This design was run with modified .lib files in place of the original ASAP7 PDK's. Gate delays, capacitances and power were changed (see the excerpt below), so these are not the results of the original ASAP7. The PDK's .lef, .gds and wire RC files are unchanged.

$ cat config.mk
export PLATFORM = asap7
export DESIGN_NAME = div_arbiter
export DESIGN_NICKNAME = d
export VERILOG_FILES = /design/src/rtl/div_arbiter.sv
export SDC_FILE = /design/constraint.sdc
export NUM_CORES = 1
export LEC_CHECK = 0
export ABC_AREA = 1
export BUFFER_PORTS_ARGS = -buffer_cell BUFx3_ASAP7_75t_R
export CORE_MARGIN = 2
export CORE_UTILIZATION = 48
export CORNER = TC
export DETAILED_ROUTE_END_ITERATION = 6
export PLACE_DENSITY = 0.84
export SETUP_SLACK_MARGIN = 50.0
export SLEW_MARGIN = 10
export SYNTH_ARGS = -nofsm -noshare
export SYNTH_HDL_FRONTEND = slang
export SYNTH_SLANG_ARGS = --single-unit
export TC_NLDM_LIB_FILES = /design/modified/asap7sc7p5t_AO_RVT_TT_nldm_211120.lib /design/modified/asap7sc7p5t_INVBUF_RVT_TT_nldm_220122.lib /design/modified/asap7sc7p5t_OA_RVT_TT_nldm_211120.lib /design/modified/asap7sc7p5t_SIMPLE_RVT_TT_nldm_211120.lib /design/modified/asap7sc7p5t_SEQ_RVT_TT_nldm_220123.lib
$ cat constraint.sdc
# times in ps, capacitances in fF
create_clock -name clk -period 510 [get_ports clk]
set_input_delay 76.5 -clock clk [delete_from_list [all_inputs] [get_ports clk]]
set_output_delay 76.5 -clock clk [all_outputs]
set_load 2 [all_outputs]
$ cat src/rtl/div_arbiter.sv
// Round-robin front end sharing one divider between two requesters.
// Optional zero-divisor bypass enabled by defining DIV_ZERO_BYPASS_EN.
module div_arbiter #(
  parameter int DVD_W          = 32,
  parameter int DVS_W          = 16,
  parameter int RES_W          = 17,
  parameter int TIMEOUT_CYCLES = 64,
  parameter int CNT_W          = 7
) (
  input  logic             clk,
  input  logic             reset,
  input  logic             req0_valid,
  output logic             req0_ready,
  input  logic [DVD_W-1:0] req0_dividend,
  input  logic [DVS_W-1:0] req0_divisor,
  input  logic             req0_mode,
  input  logic             req1_valid,
  output logic             req1_ready,
  input  logic [DVD_W-1:0] req1_dividend,
  input  logic [DVS_W-1:0] req1_divisor,
  input  logic             req1_mode,
  output logic             resp0_valid,
  input  logic             resp0_ready,
  output logic             resp1_valid,
  input  logic             resp1_ready,
  output logic [RES_W-1:0] resp_data,
  output logic             resp_err,
  output logic [DVD_W-1:0] div_dividend,
  output logic [DVS_W-1:0] div_divisor,
  output logic             div_mode,
  output logic             div_valid_input,
  input  logic             div_valid_output,
  input  logic [RES_W-1:0] div_final_output,
  output logic             busy
);

  typedef enum logic [1:0] {
    IDLE,
    ISSUE,
    WAIT,
    RESP
  } state_t;

  state_t           state_q, state_d;
  logic             owner_q, owner_d;
  logic             last_q, last_d;
  logic [DVD_W-1:0] dvd_q, dvd_d;
  logic [DVS_W-1:0] dvs_q, dvs_d;
  logic             mode_q, mode_d;
  logic [RES_W-1:0] res_q, res_d;
  logic             err_q, err_d;
  logic [CNT_W-1:0] cnt_q, cnt_d;

  logic             grant0, grant1;
  logic             accept;
  logic [DVD_W-1:0] sel_dvd;
  logic [DVS_W-1:0] sel_dvs;
  logic             sel_mode;
  logic             own_ready;

`ifdef DIV_ZERO_BYPASS_EN
  localparam logic [RES_W-1:0] QPOS = RES_W'({DVS_W{1'b1}});
  localparam logic [RES_W-1:0] QNEG = -QPOS;
`endif

  // Contention goes to whoever did not win last.
  assign grant0 = req0_valid & (~req1_valid | last_q);
  assign grant1 = req1_valid & (~req0_valid | ~last_q);

  assign req0_ready = (state_q == IDLE) & grant0;
  assign req1_ready = (state_q == IDLE) & grant1;
  assign accept     = req0_ready | req1_ready;

  assign sel_dvd   = grant0 ? req0_dividend : req1_dividend;
  assign sel_dvs   = grant0 ? req0_divisor  : req1_divisor;
  assign sel_mode  = grant0 ? req0_mode     : req1_mode;
  assign own_ready = owner_q ? resp1_ready  : resp0_ready;

  always_comb begin
    state_d = state_q;
    owner_d = owner_q;
    last_d  = last_q;
    dvd_d   = dvd_q;
    dvs_d   = dvs_q;
    mode_d  = mode_q;
    res_d   = res_q;
    err_d   = err_q;
    cnt_d   = cnt_q;
    unique case (state_q)
      IDLE: begin
        if (accept) begin
          dvd_d   = sel_dvd;
          dvs_d   = sel_dvs;
          mode_d  = sel_mode;
          owner_d = grant1;
          state_d = ISSUE;
`ifdef DIV_ZERO_BYPASS_EN
          if (sel_dvs == '0) begin
            err_d   = 1'b1;
            state_d = RESP;
            if (sel_mode)
              res_d = sel_dvd[DVD_W-1] ? QNEG : QPOS;
            else
              res_d = sel_dvd[RES_W-1:0];
          end
`endif
        end
      end
      ISSUE: begin
        cnt_d   = '0;
        state_d = WAIT;
      end
      WAIT: begin
        cnt_d = cnt_q + CNT_W'(1);
        if (div_valid_output) begin
          res_d   = div_final_output;
          err_d   = 1'b0;
          state_d = RESP;
        end else if (cnt_q == CNT_W'(TIMEOUT_CYCLES - 1)) begin
          res_d   = '0;
          err_d   = 1'b1;
          state_d = RESP;
        end
      end
      RESP: begin
        if (own_ready) begin
          last_d  = owner_q;
          state_d = IDLE;
        end
      end
      default: state_d = IDLE;
    endcase
  end

  always_ff @(posedge clk or negedge reset) begin
    if (!reset) begin
      state_q <= IDLE;
      owner_q <= 1'b0;
      last_q  <= 1'b1;
      dvd_q   <= '0;
      dvs_q   <= '0;
      mode_q  <= 1'b0;
      res_q   <= '0;
      err_q   <= 1'b0;
      cnt_q   <= '0;
    end else begin
      state_q <= state_d;
      owner_q <= owner_d;
      last_q  <= last_d;
      dvd_q   <= dvd_d;
      dvs_q   <= dvs_d;
      mode_q  <= mode_d;
      res_q   <= res_d;
      err_q   <= err_d;
      cnt_q   <= cnt_d;
    end
  end

  assign div_dividend    = dvd_q;
  assign div_divisor     = dvs_q;
  assign div_mode        = mode_q;
  assign div_valid_input = (state_q == ISSUE);
  assign busy            = (state_q != IDLE);
  assign resp0_valid     = (state_q == RESP) & ~owner_q;
  assign resp1_valid     = (state_q == RESP) & owner_q;
  assign resp_data       = (state_q == RESP) ? res_q : '0;
  assign resp_err        = (state_q == RESP) & err_q;

endmodule
$ cat asap7_excerpts/config.mk
# Excerpt of asap7/config.mk
# The design's config.mk overrides what is set with ?=.
export DONT_USE_CELLS          = *x1p*_ASAP7* *xp*_ASAP7*
export DONT_USE_CELLS          += SDF* ICG*
export IO_PLACER_H             ?= M4
export IO_PLACER_V             ?= M5
export PLACE_DENSITY ?= 0.60
export MIN_ROUTING_LAYER       ?= M2
export MIN_CLK_ROUTING_LAYER   ?= M4
export MAX_ROUTING_LAYER       ?= M7
$ cat asap7_excerpts/tech.lef
# Excerpt of asap7/lef/asap7_tech_1x_201209.lef
LAYER M2
  TYPE ROUTING ;
  DIRECTION HORIZONTAL ;
  WIDTH 0.018 ;
  PITCH 0.045 0.036 ;
END M2
LAYER M3
  TYPE ROUTING ;
  DIRECTION VERTICAL ;
  PITCH 0.036 ;
  WIDTH 0.018 ;
END M3
LAYER M4
  TYPE ROUTING ;
  DIRECTION HORIZONTAL ;
  PITCH 0.048 ;
  WIDTH 0.024 ;
END M4
LAYER M5
  TYPE ROUTING ;
  DIRECTION VERTICAL ;
  PITCH 0.048 ;
  WIDTH 0.024 ;
END M5
LAYER M6
  TYPE ROUTING ;
  DIRECTION HORIZONTAL ;
  PITCH 0.064 ;
  WIDTH 0.032 ;
END M6
LAYER M7
  TYPE ROUTING ;
  DIRECTION VERTICAL ;
  PITCH 0.064 ;
  WIDTH 0.032 ;
  TYPE ROUTING ;
  DIRECTION VERTICAL ;
END M7
# Excerpt of asap7/lef/asap7sc7p5t_28_R_1x_220121a.lef
SITE asap7sc7p5t
  CLASS CORE ;
  SIZE 0.054 BY 0.270 ;
END asap7sc7p5t
$ cat asap7_excerpts/setRC.tcl
# Excerpt of asap7/setRC.tcl
# Resistance in kohm and capacitance in fF, per um of wire. Final timing uses extracted values instead.
set_layer_rc -layer M2 -resistance 4.62311E-02 -capacitance 1.84542E-01
set_layer_rc -layer M3 -resistance 3.63251E-02 -capacitance 1.53955E-01
set_layer_rc -layer M4 -resistance 2.03083E-02 -capacitance 1.89434E-01
set_layer_rc -layer M5 -resistance 1.93005E-02 -capacitance 1.71593E-01
set_layer_rc -layer M6 -resistance 1.18619E-02 -capacitance 1.76146E-01
set_layer_rc -layer M7 -resistance 1.25311E-02 -capacitance 1.47030E-01
set_wire_rc -signal -resistance 3.23151E-02 -capacitance 1.73323E-01
set_wire_rc -clock -resistance 5.13971E-02 -capacitance 1.44549E-01
$ cat asap7_excerpts/modified/cells.lib
/* modified .lib: these are not the original PDK's values */
/* An excerpt, not the whole library; the values are the modified ones that the flow read. Cells:
   for some kinds of gate, the type with the most total area after synthesis (run 1). Some cells of
   the worst setup path after layout (run 1) are included. Some of that path's arcs have their delay
   table, with only the index points near the path's slews and loads. Where several tables fit an
   arc's edges, the slowest sets its delay; tables that set no delay on this path are left out.
   Further tables are examples, with their first few index points only. Units and nominal
   conditions, the same in each file, are given once. Other cells, attributes and tables are
   omitted. */
/* /design/modified/asap7sc7p5t_AO_RVT_TT_nldm_211120.lib (modified) */
library (asap7sc7p5t_AO_RVT_TT_nldm_211120) {
  delay_model : table_lookup;
  capacitive_load_unit (1,ff);
  leakage_power_unit : "1pW";
  time_unit : "1ps";
  voltage_unit : "1V";
  nom_voltage : 0.7;
  lu_table_template (delay_template_7x7_x1) {
    variable_1 : input_net_transition;
    variable_2 : total_output_net_capacitance;
  }
  cell (AOI21x1_ASAP7_75t_R) {
    area : 0.11664;
    leakage_power () {
      value : 68.5579;
    }
    pin (Y) {
      direction : output;
      function : "(!A1 * !B) + (!A2 * !B)";
      max_capacitance : 23.04;
      timing () {
        related_pin : "B";
        timing_sense : negative_unate;
        timing_type : combinational;
        when : "(A1 * !A2)";
        cell_rise (delay_template_7x7_x1) {
          index_1 ("5, 10, 20, 40, 80, 160");
          index_2 ("0.72, 1.44, 2.88, 5.76");
          values ( \
            "10.4816, 13.4331, 19.22, 30.6596", \
            "11.9892, 14.9942, 20.82, 32.259", \
            "15.1782, 18.2816, 24.0406, 35.5171", \
            "19.5534, 23.7581, 30.6886, 42.3356", \
            "25.3968, 30.9914, 40.3283, 55.2293", \
            "33.0507, 40.5408, 53.1941, 72.7807" \
          );
        }
      }
    }
    pin (A1) {
      direction : input;
      capacitance : 1.17927;
    }
    pin (A2) {
      direction : input;
      capacitance : 1.02109;
    }
    pin (B) {
      direction : input;
      capacitance : 1.20243;
    }
  }
}
/* /design/modified/asap7sc7p5t_INVBUF_RVT_TT_nldm_220122.lib (modified) */
library (asap7sc7p5t_INVBUF_RVT_TT_nldm_211120) {
  lu_table_template (delay_template_7x7_x1) {
    variable_1 : input_net_transition;
    variable_2 : total_output_net_capacitance;
  }
  cell (BUFx12f_ASAP7_75t_R) {
    area : 0.26244;
    leakage_power () {
      value : 744.876;
    }
    pin (Y) {
      direction : output;
      function : "A";
      max_capacitance : 368.64;
    }
    pin (A) {
      direction : input;
      capacitance : 3.0926;
    }
  }
  cell (BUFx3_ASAP7_75t_R) {
    area : 0.08748;
    pin (Y) {
      direction : output;
      function : "A";
      max_capacitance : 92.16;
      timing () {
        related_pin : "A";
        timing_sense : positive_unate;
        timing_type : combinational;
        cell_rise (delay_template_7x7_x1) {
          index_1 ("20, 40, 80, 160");
          index_2 ("5.76, 11.52, 23.04");
          values ( \
            "32.0836, 41.3658, 59.6527", \
            "38.4721, 47.8713, 66.1387", \
            "47.0741, 56.4806, 74.782", \
            "58.7434, 68.1712, 86.4096" \
          );
        }
        cell_fall (delay_template_7x7_x1) {
          index_1 ("20, 40");
          index_2 ("1.44, 2.88");
          values ( \
            "26.2068, 28.8413", \
            "33.592, 36.3635" \
          );
        }
      }
    }
    pin (A) {
      direction : input;
      capacitance : 0.831059;
    }
  }
  cell (BUFx6f_ASAP7_75t_R) {
    area : 0.1458;
    pin (Y) {
      direction : output;
      function : "A";
      max_capacitance : 184.32;
      timing () {
        related_pin : "A";
        timing_sense : positive_unate;
        timing_type : combinational;
        cell_rise (delay_template_7x7_x1) {
          index_1 ("20, 40, 80");
          index_2 ("23.04, 46.08, 92.16");
          values ( \
            "40.832, 59.2093, 95.8708", \
            "46.9543, 65.371, 102.106", \
            "55.2823, 73.7435, 110.413" \
          );
        }
      }
    }
    pin (A) {
      direction : input;
      capacitance : 1.58779;
    }
  }
  cell (INVx1_ASAP7_75t_R) {
    area : 0.04374;
    leakage_power () {
      value : 24.5562;
    }
    pin (Y) {
      direction : output;
      function : "!A";
      max_capacitance : 46.08;
      timing () {
        related_pin : "A";
        timing_sense : negative_unate;
        timing_type : combinational;
        cell_rise (delay_template_7x7_x1) {
          index_1 ("5, 10, 20");
          index_2 ("0.72, 1.44");
          values ( \
            "12.1566, 17.3206", \
            "15.3109, 20.444", \
            "20.404, 26.8727" \
          );
        }
      }
    }
    pin (A) {
      direction : input;
      capacitance : 0.743914;
    }
  }
}
/* /design/modified/asap7sc7p5t_OA_RVT_TT_nldm_211120.lib (modified) */
library (asap7sc7p5t_OA_RVT_TT_nldm_211120) {
  lu_table_template (delay_template_7x7_x1) {
    variable_1 : input_net_transition;
    variable_2 : total_output_net_capacitance;
  }
  power_lut_template (power_template_7x7_x1) {
    variable_1 : input_transition_time;
    variable_2 : total_output_net_capacitance;
  }
  cell (OAI21x1_ASAP7_75t_R) {
    area : 0.11664;
    leakage_power () {
      value : 99.4604;
    }
    pin (Y) {
      direction : output;
      function : "(!A1 * !A2) + (!B)";
      max_capacitance : 46.08;
      timing () {
        related_pin : "A1";
        timing_sense : negative_unate;
        timing_type : combinational;
        cell_rise (delay_template_7x7_x1) {
          index_1 ("5, 10, 20");
          index_2 ("0.72, 1.44");
          values ( \
            "10.6415, 13.5768", \
            "12.2041, 15.1688", \
            "15.4451, 18.5637" \
          );
        }
      }
      internal_power () {
        related_pin : "B";
        when : "(!A1 * A2)";
        rise_power (power_template_7x7_x1) {
          index_1 ("5, 10");
          index_2 ("0.72, 1.44");
          values ( \
            "0.363817, 0.367725", \
            "0.35322, 0.360297" \
          );
        }
      }
    }
    pin (A1) {
      direction : input;
      capacitance : 1.31263;
    }
    pin (A2) {
      direction : input;
      capacitance : 1.12395;
    }
    pin (B) {
      direction : input;
      capacitance : 1.47581;
    }
  }
}
/* /design/modified/asap7sc7p5t_SIMPLE_RVT_TT_nldm_211120.lib (modified) */
library (asap7sc7p5t_SIMPLE_RVT_TT_nldm_211120) {
  lu_table_template (delay_template_7x7_x1) {
    variable_1 : input_net_transition;
    variable_2 : total_output_net_capacitance;
  }
  power_lut_template (power_template_7x7_x1) {
    variable_1 : input_transition_time;
    variable_2 : total_output_net_capacitance;
  }
  cell (AND2x2_ASAP7_75t_R) {
    area : 0.08748;
    leakage_power () {
      value : 86.8759;
    }
    pin (Y) {
      direction : output;
      function : "(A * B)";
      max_capacitance : 92.16;
      timing () {
        related_pin : "A";
        timing_sense : positive_unate;
        timing_type : combinational;
        cell_rise (delay_template_7x7_x1) {
          index_1 ("5, 10");
          index_2 ("1.44, 2.88, 5.76");
          values ( \
            "22.1724, 26.261, 33.3645", \
            "23.5545, 27.6308, 34.7616" \
          );
        }
      }
    }
    pin (A) {
      direction : input;
      capacitance : 0.63799;
    }
    pin (B) {
      direction : input;
      capacitance : 0.694745;
    }
  }
  cell (NAND2x1_ASAP7_75t_R) {
    area : 0.08748;
    leakage_power () {
      value : 42.8807;
    }
    pin (Y) {
      direction : output;
      function : "(!A) + (!B)";
      max_capacitance : 46.08;
    }
    pin (A) {
      direction : input;
      capacitance : 1.24763;
    }
    pin (B) {
      direction : input;
      capacitance : 1.24782;
    }
  }
  cell (NAND2x2_ASAP7_75t_R) {
    area : 0.1458;
    pin (Y) {
      direction : output;
      function : "(!A) + (!B)";
      max_capacitance : 92.16;
      timing () {
        related_pin : "B";
        timing_sense : negative_unate;
        timing_type : combinational;
        cell_fall (delay_template_7x7_x1) {
          index_1 ("10, 20, 40");
          index_2 ("1.44, 2.88, 5.76");
          values ( \
            "10.1018, 12.7724, 17.9122", \
            "12.6474, 16.195, 21.8151", \
            "15.911, 20.8209, 28.4724" \
          );
        }
      }
    }
    pin (A) {
      direction : input;
      capacitance : 2.42178;
    }
    pin (B) {
      direction : input;
      capacitance : 2.5698;
    }
  }
  cell (NOR2x1_ASAP7_75t_R) {
    area : 0.08748;
    leakage_power () {
      value : 54.9821;
    }
    pin (Y) {
      direction : output;
      function : "(!A * !B)";
      max_capacitance : 46.08;
      timing () {
        related_pin : "B";
        timing_sense : negative_unate;
        timing_type : combinational;
        cell_fall (delay_template_7x7_x1) {
          index_1 ("40, 80, 160, 320");
          index_2 ("0.72, 1.44");
          values ( \
            "16.9589, 21.7276", \
            "22.4091, 28.8162", \
            "29.9425, 38.6851", \
            "40.3659, 52.2636" \
          );
        }
      }
      internal_power () {
        related_pin : "B";
        rise_power (power_template_7x7_x1) {
          index_1 ("5, 10, 20");
          index_2 ("0.72, 1.44");
          values ( \
            "0.362649, 0.369756", \
            "0.351152, 0.362088", \
            "0.343257, 0.349085" \
          );
        }
      }
    }
    pin (A) {
      direction : input;
      capacitance : 1.09148;
    }
    pin (B) {
      direction : input;
      capacitance : 1.10873;
    }
  }
  cell (TIEHIx1_ASAP7_75t_R) {
    area : 0.04374;
    leakage_power () {
      value : 0.438416;
    }
    pin (H) {
      direction : output;
      function : "1";
    }
  }
  cell (XOR2x2_ASAP7_75t_R) {
    area : 0.16038;
    leakage_power () {
      value : 150.756;
    }
    pin (Y) {
      direction : output;
      function : "(A * !B) + (!A * B)";
      max_capacitance : 92.16;
      timing () {
        related_pin : "A";
        timing_sense : positive_unate;
        timing_type : combinational;
        when : "!B";
        cell_rise (delay_template_7x7_x1) {
          index_1 ("5, 10, 20");
          index_2 ("1.44, 2.88");
          values ( \
            "24.6371, 28.8155", \
            "25.9273, 30.1028", \
            "28.3196, 32.4756" \
          );
        }
      }
    }
    pin (A) {
      direction : input;
      capacitance : 1.00371;
    }
    pin (B) {
      direction : input;
      capacitance : 1.05951;
    }
  }
}
/* /design/modified/asap7sc7p5t_SEQ_RVT_TT_nldm_220123.lib (modified) */
library (asap7sc7p5t_SEQ_RVT_TT_nldm_220123) {
  lu_table_template (delay_template_7x7) {
    variable_1 : input_net_transition;
    variable_2 : total_output_net_capacitance;
  }
  power_lut_template (passive_power_template_7x1) {
    variable_1 : input_transition_time;
  }
  cell (DFFASRHQNx1_ASAP7_75t_R) {
    area : 0.37908;
    leakage_power () {
      value : 141.392;
    }
    pin (QN) {
      direction : output;
      function : "IQN";
      max_capacitance : 46.08;
      timing () {
        related_pin : "CLK";
        timing_sense : non_unate;
        timing_type : rising_edge;
        cell_rise (delay_template_7x7) {
          index_1 ("10, 20, 40");
          index_2 ("2.88, 5.76, 11.52");
          values ( \
            "114.776, 139.042, 180.801", \
            "120.562, 144.819, 186.613", \
            "130.149, 154.413, 196.166" \
          );
        }
      }
    }
    pin (CLK) {
      direction : input;
      capacitance : 0.624914;
      internal_power () {
        when : "(!D * !RESETN * !SETN * !QN)";
        rise_power (passive_power_template_7x1) {
          index_1 ("5, 10");
          values ( \
            "0.277695, 0.274672" \
          );
        }
      }
    }
    pin (D) {
      direction : input;
      capacitance : 0.758267;
    }
    pin (RESETN) {
      direction : input;
      capacitance : 0.998717;
    }
    pin (SETN) {
      direction : input;
      capacitance : 1.45726;
    }
    ff (IQN,IQNN) {
      clear : "!SETN";
      clocked_on : "CLK";
      next_state : "!D";
      preset : "!RESETN";
    }
  }
}
(results with the modified .lib)
; ---- After elaboration in Yosys (flattened, before gate mapping)
; Index checks and enable logic that the tools add are counted.
[word_totals]
in_bits = 122
register_bits = 78
[classes]
bitwise_logic = 14
add_sub_neg = 1
reduce_logical = 8
n_mux = 15
eq_ne = 7
[op_table]
columns = operator, n
row1 = $mux W17, 3
row2 = $mux W32, 1
row3 = $mux W16, 1
row4 = $pmux W7 S2, 1
row5 = $mux W2, 4
row6 = $pmux W2 S4, 1
row7 = $add A7 B1 Y7 const B, 1
row8 = $and A1 B1 Y1, 7
row9 = $eq A7 B6 Y1 const B, 1
row10 = $reduce_and A2 Y1, 3
row11 = $reduce_bool A2 Y1, 3
row12 = $eq A2 B2 Y1 const B, 2
row13 = $mux W1, 4
row14 = $ne A2 B2 Y1 const B, 2
row15 = $not A1 Y1, 4
row16 = $ne A3 B3 Y1 const B, 1
row17 = $or A1 B1 Y1, 3
row18 = $reduce_and A3 Y1, 1
row19 = $eq A2 B1 Y1 const B, 1
row20 = $logic_not A2 Y1, 1

; ---- Logic depth before layout (Yosys ltp)
; Gate-level depths: netlist (run 1).
[depth]
depth_word = 7
ltp_mapped = 8
depth_no_buf = 5

; ---- Least setup slack after synthesis (run 1)
; OpenSTA, ideal clock, no wires.
[synth_timing]
path_type = flip-flop to output port
startpoint = reg state_q[0]
endpoint = out resp_data[10]
n_path_buf = 1
stages_incl_launch_ff = 5
arrival_ps = 345.8
slack_ps = 87.7
required_time_ps = 433.5
path_cell_list = DFFASRHQNx1 NOR2x1 INVx1 BUFx2 NOR2x1
[synth_via]
elab_chain_len = 2
[synth_rtl]
columns = element, line
row1 = from (decl), 44  ; state_t state_q, state_d;
row2 = from (signal assigned), 147  ; state_q <= state_d;
row3 = $eq A2 B2 Y1, 166  ; assign resp_data = (state_q == RESP) ? res_q : '0;
row4 = $mux W17, 166
row5 = to (decl), 26  ; output logic [RES_W-1:0] resp_data,
; No other way between the ends.

; ---- Final worst setup path (run 1)
[layout_timing]
startpoint = reg state_q[1]
endpoint = reg dvs_q[4] (netlist: div_divisor[4])
[layout_via]
elab_chain_len = 4
[layout_rtl]
columns = element, line
row1 = $logic_not A2 Y1 (*), "70, 71, 89"
row2 = "$and A1 B1 Y1, on equally long branches", "70, 71"
row3 = $or A1 B1 Y1, 72  ; assign accept = req0_ready | req1_ready;
row4 = $reduce_and A2 Y1 (no source line) (*), n/a
row5 = to (signal assigned), 151  ; dvs_q <= dvs_d;
row6 = to (decl), 48  ; logic [DVS_W-1:0] dvs_q, dvs_d;
; Mark *: on every way between the ends. The rest lies on a longest branch, timed or not.
; A chain may end at the register's enable or synchronous reset.

; ---- The excerpt's cells in the synthesized netlist (run 1)
[synth_cells_by_type]
columns = cell_type, n, area_um2
row1 = DFFASRHQNx1, 78, 29.568
row2 = OAI21x1, 73, 8.515
row3 = NOR2x1, 72, 6.299
row4 = AOI21x1, 52, 6.065
row5 = INVx1, 60, 2.624
row6 = NAND2x1, 27, 2.362
row7 = BUFx12f, 7, 1.837
row8 = AND2x2, 5, 0.437
row9 = BUFx3, 5, 0.437
row10 = NAND2x2, 2, 0.292
row11 = XOR2x2, 1, 0.160
row12 = TIEHIx1, 1, 0.044
row13 = other types (12), 98, 9.492
row14 = total, 481, 68.132

; ---- Worst setup path after layout (run 1), arc by arc
; Loads are pin plus wire capacitance. Wire resistance can move a delay away from a plain table lookup.
[layout_launch]
path_type = flip-flop to flip-flop
launch_clock_arrival_ps = 82.6
[layout_arcs]
columns = cell_type, pins, edge_in_out, wire_delay_in_ps, input_transition_ps, fanout, load_fF, arc_delay_ps
row1 = DFFASRHQNx1, CLK to QN, rise to rise, 0.0, 33.3, 2, 3.25, 129.9
row2 = BUFx3, A to Y, rise to rise, 0.2, 74.0, 4, 6.71, 47.0
row3 = NAND2x2, B to Y, rise to fall, 0.8, 30.9, 5, 5.52, 24.7
row4 = BUFx3, A to Y, fall to fall, 0.5, 31.2, 1, 1.39, 30.2
row5 = AOI21x1, B to Y, fall to rise, 0.1, 10.2, 2, 4.85, 28.6
row6 = BUFx6f, A to Y, rise to rise, 0.1, 51.1, 50, 61.98, 68.1
row7 = NOR2x1, B to Y, rise to fall, 25.0, 147.7, 1, 1.38, 36.4
row8 = AOI21x1, B to Y, fall to rise, 0.1, 40.7, 1, 0.87, 20.5
[layout_path_end]
arrival_ps = 494.9
required_time_ps = 560.5
slack_ps = 65.6

(results with the modified .lib)
==> flow_metrics.env, run 1 <==
export IMPL_status="complete, no violations"
export IMPL_min_period_ps=444
export IMPL_wl_per_cell_um=1.96
export IMPL_ys_ff_latch=78
export IMPL_nNetsFinal=940
export IMPL_die_area_um2=253
export IMPL_hold_violations=0
export IMPL_clock_sinks=78
export IMPL_rr_worst_depth=7
export IMPL_core_um2=137
export IMPL_ff_latch_area_um2=29.6
export IMPL_skew_ps=6.38
export IMPL_slew_headroom=0.414
export IMPL_synth_compound_area_share=0.295
export IMPL_start_util=0.496
export IMPL_syn_inst=481
export IMPL_synth_top_cell_area_share=0.434
export IMPL_setup_viol=0
export IMPL_drv_cap=0
export IMPL_clockRootBuffer="BUFx4"
export IMPL_cts_buffer_depth=2
export IMPL_io_pins=195
export IMPL_yosysSeqAreaShare=0.434
export IMPL_clk_transition_reported_paths_ps=33
export IMPL_drt_iter0_drc=163
export IMPL_netlist_top_cells_count="78 x DFFASRHQNx1, 73 x OAI21x1, 72 x NOR2x1"
export IMPL_die_height_um=15.9
export IMPL_synth_largest_area_cell="DFFASRHQNx1"
export IMPL_cts_tree="built"
export IMPL_hold_path_class="in -> async"
export IMPL_worstMarginPinSlew_ps=187
export IMPL_dr_pass1_iters=3
export IMPL_synth_distinct_cells=24
export IMPL_syn_avg_cell_area_um2=0.142
export IMPL_area_delta_synth_final_pct=41.3
export IMPL_viasPerCell=6.18
export IMPL_num_rows=43
export IMPL_async_reset_ff_frac=1.00
export IMPL_dp_cells=815
export IMPL_dieWidth_um=15.9
export IMPL_max_freq_mhz=2250
export IMPL_cts_buffers=9
export IMPL_p_leak_uw=0.0515
export IMPL_wirelength_mm=1.78
export IMPL_syn_area_um2=68.1
export IMPL_final_setup_tns_ps=0
export IMPL_yosysMostFrequentCell="DFFASRHQNx1"
export IMPL_clkLatencyLatePin_ps=83
export IMPL_powerDensity_mw_per_mm2=12800
export IMPL_port_buffers=194
export IMPL_synth_warnings=1
export IMPL_drc_errors=0
export IMPL_cp_arrival_ps=495
export IMPL_required_ps=560
export IMPL_maxSlewViolCount=0
export IMPL_num_vias=5622
export IMPL_synthFlopType="DFFASRHQNx1"
export IMPL_first_global_vias=5313
export IMPL_cts_max_level=3
export IMPL_gp_congestion=0.590
export IMPL_rr_startpoint="state_q[1]$_DFFE_PN0P_"
export IMPL_r2r_end="div_divisor[4]$_DFFE_PN0P_"
export IMPL_grt_max_degree=51
export IMPL_min_period_over_period=0.871
export IMPL_worst_setup_path_start_kind="flip-flop"
export IMPL_synth_simple_gate_area_frac=0.169
export IMPL_antennaDiodeCount=0
export IMPL_fin_cells=909
export IMPL_fillers=657
export IMPL_crit_type="reg -> reg"
export IMPL_irDropWorstVdd_mv=5.30
export IMPL_synth_comb_area_leader="compound AO/OA/AOI/OAI gates"
export IMPL_crit_path_end_kind="flip-flop"
export IMPL_overflow=0
export IMPL_multiInputGateArea_um2=31.9
export IMPL_hpwl_mm=1.36
export IMPL_synthAdderAreaFrac=0
export IMPL_ant_nets=0
export IMPL_grt_usage=0.0840
export IMPL_rsz0062_at_grt="false"
export IMPL_drive_gt1_frac=0.395
export IMPL_cp_max_fo=50
export IMPL_reg2reg_slack_ps=66
export IMPL_grt_pass1_wl_mm=2.72
export IMPL_synth_xor_area_frac=0.00235
export IMPL_synthTopCellsByArea="DFFASRHQNx1 43%, OAI21x1 12%, NOR2x1 9.2%"
==> per-stage QoR <==
stage               setup slack (ps)  power, uW  hold slack [ps]   util  cell area (um2)
floorplan                       87.7        870             30.6      -             71.5
global placement                74.5       1040             83.7  0.643             88.3
detailed placement              60.4       1050             83.2  0.643             88.3
CTS                             50.8       1220           0.0773  0.689             94.7
global route                    49.9       1280             3.26  0.701             96.3
finish                          65.6       1230             6.66  0.701             96.3
==> logic make-up (layout without fill, tap and decap cells) <==
kind of cell / Yosys count / count (layout)
flops: 78 / 78
other cells: 1 / 78
compound gates: 186 / 186
buf+inv: 94 / 359
xor+xnor: 1 / 1
simple gates: 121 / 121
==> state kept, by name, indices dropped and copies added (netlist names) <==
register,flops
cnt_q,7
div_dividend,32
div_divisor,16
div_mode,1
err_q,1
last_q,1
owner_q,1
res_q,17
state_q,2
==> worst max-delay path by stage <==
stage / from / to / slack (ps) / depth (start not counted)
6_report: state_q[1]$_DFFE_PN0P_ / div_divisor[4]$_DFFE_PN0P_ / 66 / 7
5_1_grt: state_q[1]$_DFFE_PN0P_ / resp_data[14] / 50 / 5
4_1_cts: last_q$_DFFE_PN1P_ / req0_ready / 51 / 4
3_5_place_dp: state_q[1]$_DFFE_PN0P_ / resp_data[1] / 60 / 5
3_3_place_gp: state_q[1]$_DFFE_PN0P_ / resp_data[11] / 74 / 5
2_1_floorplan: state_q[0]$_DFFE_PN0P_ / resp_data[10] / 88 / 4
==> cell usage in the layout (no fill, tap or decap), types with 27 or more instances in the layout <==
master       count
INVx1           59
AOI21x1         52
OAI21x1         73
NAND2x1         27
DFFASRHQNx1     78
TIEHIx1         78
BUFx3          207
NOR2x1          70
BUFx2           72
AO21x1          54
==> repair_timing <==
action	in CTS	in global routing
resized for setup	4	3
endpoints found under the setup margin	22	21
setup buffers	3	6
hold buffers	56	13
pin swaps	0	2
endpoints found under the hold margin	89	13
==> critical path: stages (launching register included) <==
cell	delay, ps
DFFASRHQNx1	130
BUFx3	47
NAND2x2	25
BUFx3	30
AOI21x1	29
BUFx6f	68
NOR2x1	36
AOI21x1	21
==> where the power goes <==
| part | internal [uW] | leakage, uW | switching, uW |
|---|---|---|---|
| clock | 75.1 | 0.00204 | 77.7 |
| sequential | 316 | 0.00693 | 48.2 |
| combinational | 335 | 0.0425 | 380 |
==> final cells by class <==
class	count	area share
Multi-Input combinational cell	308	0.331
Sequential cell	78	0.307
Timing Repair Buffer	281	0.252
Tie cell	78	0.0354
Inverter	62	0.0288
Tap cell	86	0.0260
Clock buffer	14	0.0176
Clock inverter	2	0.00182
==> layer usage <==
layer	global-route usage	share of wire	routed length (um)	up-vias
M7	0	0	0	-
M6	0	0	0	0
M5	0.0431	0.086	153	0
M4	0.0450	0.15	261	113
M3	0.155	0.44	777	411
M2	0.173	0.33	586	2958
M1	-	-	-	2140
Note: power is estimated with default switching activity, not from simulation.
==> inputs of run 2 (changes only) <==
- CORE_UTILIZATION: 48 -> 47
- PLACE_DENSITY: 0.84 -> 0.85
- clock period: 510 -> 365 ps (I/O delays scaled with it)
(results with the modified .lib)
==> run 2 against run 1 <==
Against the previous run: the flow now finishes with violations (setup timing); power is 96% higher; critical path depth shrank 1; final cell count is 26% higher; count of clock-buffer cells in the layout decreased by 1; non-clock buffer count grew 238; global-route usage rose by 3.2 points; wire length is 62% higher; design area rose by 29%; clock skew is 0.86 ps higher; critical path type is now reg -> out; critical endpoint is now resp_data[3]; largest cell class is now non-clock buffers.
==> flow_metrics.env, run 2 (synthesized netlist as in run 1, its figures left out) <==
export IMPL_status="complete, but fails checks"
export IMPL_failed_checks="setup timing"
export IMPL_worstSetupStartpoint="state_q[0]$_DFFE_PN0P_"
export IMPL_mostFrequentLayoutCells="293 x BUFx3, 183 x BUFx2, 78 x DFFASRHQNx1, 78 x TIEHIx1, 73 x OAI21x1"
export IMPL_nNetsFinal=1178
export IMPL_hpwl_mm=1.41
export IMPL_cp_num_cells=6
export IMPL_p_total_uw=2420
export IMPL_cts_max_level=3
export IMPL_skew_ps=7.24
export IMPL_cts_buffer_depth=2
export IMPL_crit_buf_inv=4
export IMPL_layout_commonest_cell="BUFx3"
export IMPL_crit_family="buffers and inverters"
export IMPL_required_ps=310
export IMPL_worst_setup_path_start_kind="flip-flop"
export IMPL_critical_path_max_stage_delay_ps=120
export IMPL_clkLatencyLatePin_ps=86
export IMPL_grt_max_degree=51
export IMPL_drive_gt1_frac=0.631
export IMPL_worst_slack_ps=-60.8
export IMPL_wirelength_mm=2.88
export IMPL_io_pins=195
export IMPL_slew_headroom=0.405
export IMPL_powerDensity_mw_per_mm2=19400
export IMPL_critPathCapture="resp_data[3]"
export IMPL_irDropWorstVdd_mv=6.39
export IMPL_num_vias=7481
export IMPL_grt_usage=0.116
export IMPL_first_global_vias=6954
export IMPL_rr_startpoint="state_q[0]$_DFFE_PN0P_"
export IMPL_drv_cap=0
export IMPL_clk_transition_reported_paths_ps=35
export IMPL_worstMarginPinSlew_ps=190
export IMPL_overflow=0
export IMPL_rsz0062_at_grt="true"
export IMPL_fillers=421
export IMPL_cts_buffers=9
export IMPL_reg2reg_slack_ps=-53
export IMPL_start_util=0.478
export IMPL_viasPerCell=6.51
export IMPL_grt_pass1_wl_mm=3.80
export IMPL_setup_viol=96
export IMPL_die_height_um=16.0
export IMPL_antennaDiodeCount=0
export IMPL_clock_sinks=78
export IMPL_drt_iter0_drc=158
export IMPL_largest_reg_flops=32
export IMPL_dr_pass1_iters=3
export IMPL_port_buffers=194
export IMPL_crit_path_end_kind="output pin"
export IMPL_area_delta_synth_final_pct=82.5
export IMPL_hold_violations=0
export IMPL_cp_max_fo=6
export IMPL_dieWidth_um=16.0
export IMPL_rr_worst_depth=11
export IMPL_ant_nets=0
export IMPL_hold_path_class="in -> reg"
export IMPL_clockRootBuffer="BUFx4"
export IMPL_crit_slowest_cell="DFFASRHQNx1"
export IMPL_core_um2=142
export IMPL_maxSlewViolCount=0
export IMPL_cts_tree="built"
export IMPL_wl_per_cell_um=2.51
export IMPL_path_cells="BUFx6f, NOR2x2, INVx4, BUFx10, NOR2x1, BUFx3"
export IMPL_holdWs_ps=0.674
export IMPL_max_freq_mhz=2350
export IMPL_min_period_ps=426
export IMPL_num_rows=44
export IMPL_final_util=0.873
export IMPL_r2r_end="div_dividend[4]$_DFFE_PN0P_"
export IMPL_crit_type="reg -> out"
export IMPL_cp_arrival_ps=371
export IMPL_min_period_over_period=1.17
export IMPL_pre_cts_ws_ps=15.0
export IMPL_p_leak_uw=0.0857
export IMPL_die_area_um2=257
export IMPL_drc_errors=0
export IMPL_gp_congestion=0.587
## run 2: cell types whose count changed in the layout (fill, tap and decap cells not counted), moves of 41 or more
cell    change
NOR2x2     +58
BUFx2     +111
INVx2      +41
INVx1      -43
BUFx3      +86
NOR2x1     -58
## run 2: worst min path at each step
stage                         start                     endpoint  slack [ps]  cells after the start
2_1_floorplan                 reset           last_q$_DFFE_PN1P_           9                      0
3_3_place_gp                  reset  div_divisor[10]$_DFFE_PN0P_          59                      1
3_5_place_dp                  reset   div_divisor[4]$_DFFE_PN0P_          59                      1
4_1_cts        div_final_output[13]        res_q[13]$_DFFE_PN0P_        0.05                      4
5_1_grt        div_final_output[10]        res_q[10]$_DFFE_PN0P_        -0.7                      4
6_report        div_final_output[3]         res_q[3]$_DFFE_PN0P_         0.7                      4
## run 2: what timing repair did
action | CTS | global route
setup buffers | 75 | 35
endpoints found under the hold margin | 94 | 7
setup endpoints to repair | 150 | 150
hold buffers | 175 | 7
gates cloned | 13 | 0
resized for setup | 143 | 11
pin swaps | 20 | 16
## run 2: power breakdown
group | total (uW) | switching (uW) | internal (uW) | leakage [uW]
sequential | 540 | 99.5 | 441 | 0.00693
combinational | 1620 | 745 | 879 | 0.0762
clock | 252 | 118 | 133 | 0.00261
## run 2: metrics by stage
| step | cell area, um2 | setup TNS [ps] | cells |
|---|---|---|---|
| after global placement | 90.6 | 0 | 828 |
| final | 124 | -3458 | 1149 |
| after detailed placement | 90.6 | 0 | 828 |
| after CTS | 120 | -1787 | 1107 |
| after floorplan | 73.0 | -2568 | 558 |
| after global routing | 124 | -4479 | 1149 |
## run 2: final cells by class
class	instances	area, um2	share of cell area
repair buffers	519	47.5	0.382
well taps	88	2.57	0.0206
inverters	62	3.48	0.0280
clock inverters	3	0.262	0.00211
clock buffers	13	1.98	0.0159
flip-flops and latches	78	29.6	0.238
tie cells	78	3.41	0.0274
multi-input cells	308	35.6	0.286
## run 2: routing by layer
layer / global-route usage / wire length, um
M3: 0.256 / 1470
M4: 0.0404 / 372
M7: 0.00175 / 6
M5: 0.0492 / 213
M2: 0.215 / 815
M6: 0 / 2
## run 2: worst register-to-register path, stage delays in order (launching register included)
cell and delay [ps]:
DFFASRHQNx1 117, BUFx6f 33, BUFx6f 23, NAND2x2 15, BUFx3 24, BUFx3 21
AOI21x1 23, BUFx6f 35, BUFx6f 28, BUFx24 33, NOR2x2 20, AOI21x1 16
==> inputs of run 3 (changes only) <==
- CORE_MARGIN: 2 -> 0.5
- SKIP_CTS_REPAIR_TIMING: not set -> 1
(results with the modified .lib)
==> run 3 against run 2 <==
Against the previous run: the run ends with hold timing, setup timing unresolved; via count down 8.1%; clock power up 13%; setup slack worse by 25 ps; combinational power down 12%; clock skew about the same; design area down 4.1%; critical endpoint is now resp_data[5]; highest routed layer unchanged.
==> flow_metrics.env, run 3 (synthesized netlist as in run 1, its figures left out) <==
export IMPL_wirelength_mm=2.24
export IMPL_failed_checks="hold timing, setup timing"
export IMPL_port_buffers=194
export IMPL_worstMarginPinSlew_ps=181
export IMPL_first_global_vias=5152
export IMPL_drt_iter0_drc=136
export IMPL_setup_viol=99
export IMPL_path_cells="BUFx3, NOR2x2, INVx5, BUFx6f, NOR2x1, BUFx3"
export IMPL_cts_buffer_depth=2
export IMPL_min_period_ps=451
export IMPL_dr_pass1_iters=4
export IMPL_pre_cts_ws_ps=-0.196
export IMPL_clk_transition_reported_paths_ps=37
export IMPL_hold_depth=4
export IMPL_clkLatencyLatePin_ps=85
export IMPL_gp_congestion=0.581
export IMPL_grt_usage=0.104
export IMPL_fillers=489
export IMPL_hpwl_mm=1.12
export IMPL_die_area_um2=170
export IMPL_viasPerCell=6.25
export IMPL_num_rows=44
export IMPL_die_height_um=13.0
export IMPL_crit_type="reg -> out"
export IMPL_nNetsFinal=1128
export IMPL_cp_arrival_ps=396
export IMPL_rsz0062_at_grt="true"
export IMPL_clock_sinks=78
export IMPL_drv_cap=0
export IMPL_r2r_end="div_divisor[12]$_DFFE_PN0P_"
export IMPL_holdWs_ps=-8.60
export IMPL_irDropWorstVdd_mv=6.15
export IMPL_crit_family="buffers and inverters"
export IMPL_fin_area_um2=119
export IMPL_status="complete, but fails checks"
export IMPL_cts_max_level=3
export IMPL_crit_slowest_cell="DFFASRHQNx1"
export IMPL_worst_setup_path_start_kind="flip-flop"
export IMPL_grt_max_degree=73
export IMPL_min_period_over_period=1.24
export IMPL_cp_max_fo=5
export IMPL_hold_end="div_dividend[10]$_DFFE_PN0P_"
export IMPL_layout_commonest_cell="BUFx3"
export IMPL_crit_buf_inv=4
export IMPL_reg2reg_slack_ps=-60
export IMPL_start_util=0.478
export IMPL_top_layer="M7"
export IMPL_drc_errors=0
export IMPL_powerDensity_mw_per_mm2=18900
export IMPL_core_um2=142
export IMPL_m4_length_um=222
export IMPL_ant_nets=0
export IMPL_worst_slack_ps=-86.2
export IMPL_hold_path_class="in -> reg"
export IMPL_cts_tree="built"
export IMPL_skew_ps=7.22
export IMPL_mostFrequentLayoutCells="253 x BUFx3, 185 x BUFx2, 78 x DFFASRHQNx1, 78 x TIEHIx1, 73 x OAI21x1"
export IMPL_slew_headroom=0.435
export IMPL_max_freq_mhz=2220
export IMPL_wl_per_cell_um=2.04
export IMPL_largest_reg_flops=32
export IMPL_area_delta_synth_final_pct=75.0
export IMPL_critical_path_max_stage_delay_ps=120
export IMPL_route_layer_m2_wl_um=633
export IMPL_dieWidth_um=13.0
export IMPL_num_vias=6873
export IMPL_maxSlewViolCount=0
export IMPL_overflow=0
export IMPL_drive_gt1_frac=0.617
export IMPL_hold_violations=4
export IMPL_grt_pass1_wl_mm=2.25
export IMPL_cp_common_cell="BUFx3"
export IMPL_antennaDiodeCount=0
export IMPL_cts_buffers=9
export IMPL_placed_area_um2=90.6
export IMPL_m3_length_mm=1.25
export IMPL_io_pins=195
export IMPL_required_ps=310
export IMPL_hp_start="req1_dividend[10]"
export IMPL_crit_path_end_kind="output pin"
export IMPL_rr_startpoint="state_q[0]$_DFFE_PN0P_"
export IMPL_clockRootBuffer="BUFx4"
export IMPL_p_leak_uw=0.0785
export IMPL_rr_worst_depth=8
run 3: metrics by stage:
step | TNS (ps) | utilization | instances | power, uW
after floorplan | -2568 | - | 558 | 1260
after global placement | 0 | 0.636 | 828 | 1510
after detailed placement | -0.196 | 0.636 | 828 | 1520
after CTS | -1975 | 0.654 | 844 | 1800
after global routing | -5031 | 0.837 | 1099 | 2310
final | -4371 | 0.837 | 1099 | 2260
run 3: cell type report:
class	instances	area, um2	share of cell area
clock buffers	14	2.42	0.0203
clock inverters	2	0.175	0.00147
inverters	62	3.60	0.0302
multi-input cells	308	35.5	0.297
flip-flops and latches	78	29.6	0.248
well taps	88	2.57	0.0215
tie cells	78	3.41	0.0286
repair buffers	469	42.0	0.353
run 3: per-layer routing:
layer  up-vias  track usage
M6           4            0
M2        3638        0.218
M4         146       0.0386
M1        2516            -
M7           -            0
M3         565        0.216
M5           4       0.0333
run 3: worst max-delay path by stage:
| stage | end | cells past startpoint | start | slack [ps] |
|---|---|---|---|---|
| finish | resp_data[5] | 6 | state_q[1]$_DFFE_PN0P_ | -86 |
| global placement | div_divisor[9]$_DFFE_PN0P_ | 6 | state_q[0]$_DFFE_PN0P_ | 6 |
| CTS | resp_data[5] | 6 | state_q[1]$_DFFE_PN0P_ | -96 |
| global route | resp_data[5] | 6 | state_q[1]$_DFFE_PN0P_ | -96 |
| detailed placement | div_divisor[9]$_DFFE_PN0P_ | 6 | state_q[0]$_DFFE_PN0P_ | -0.2 |
| floorplan | div_dividend[23]$_DFFE_PN0P_ | 6 | state_q[0]$_DFFE_PN0P_ | -45 |
run 3: worst register-to-register path, delay by kind of cell, from the launching register on:
family	cells	stage delay, ps
buf+inv	4	160
compound gates	2	69
simple gates	2	29
flops	1	138
run 3: where the power goes:
group | leakage (uW) | internal, uW | switching [uW]
logic | 0.0684 | 747 | 679
registers | 0.00693 | 441 | 104
clock network | 0.00322 | 164 | 120
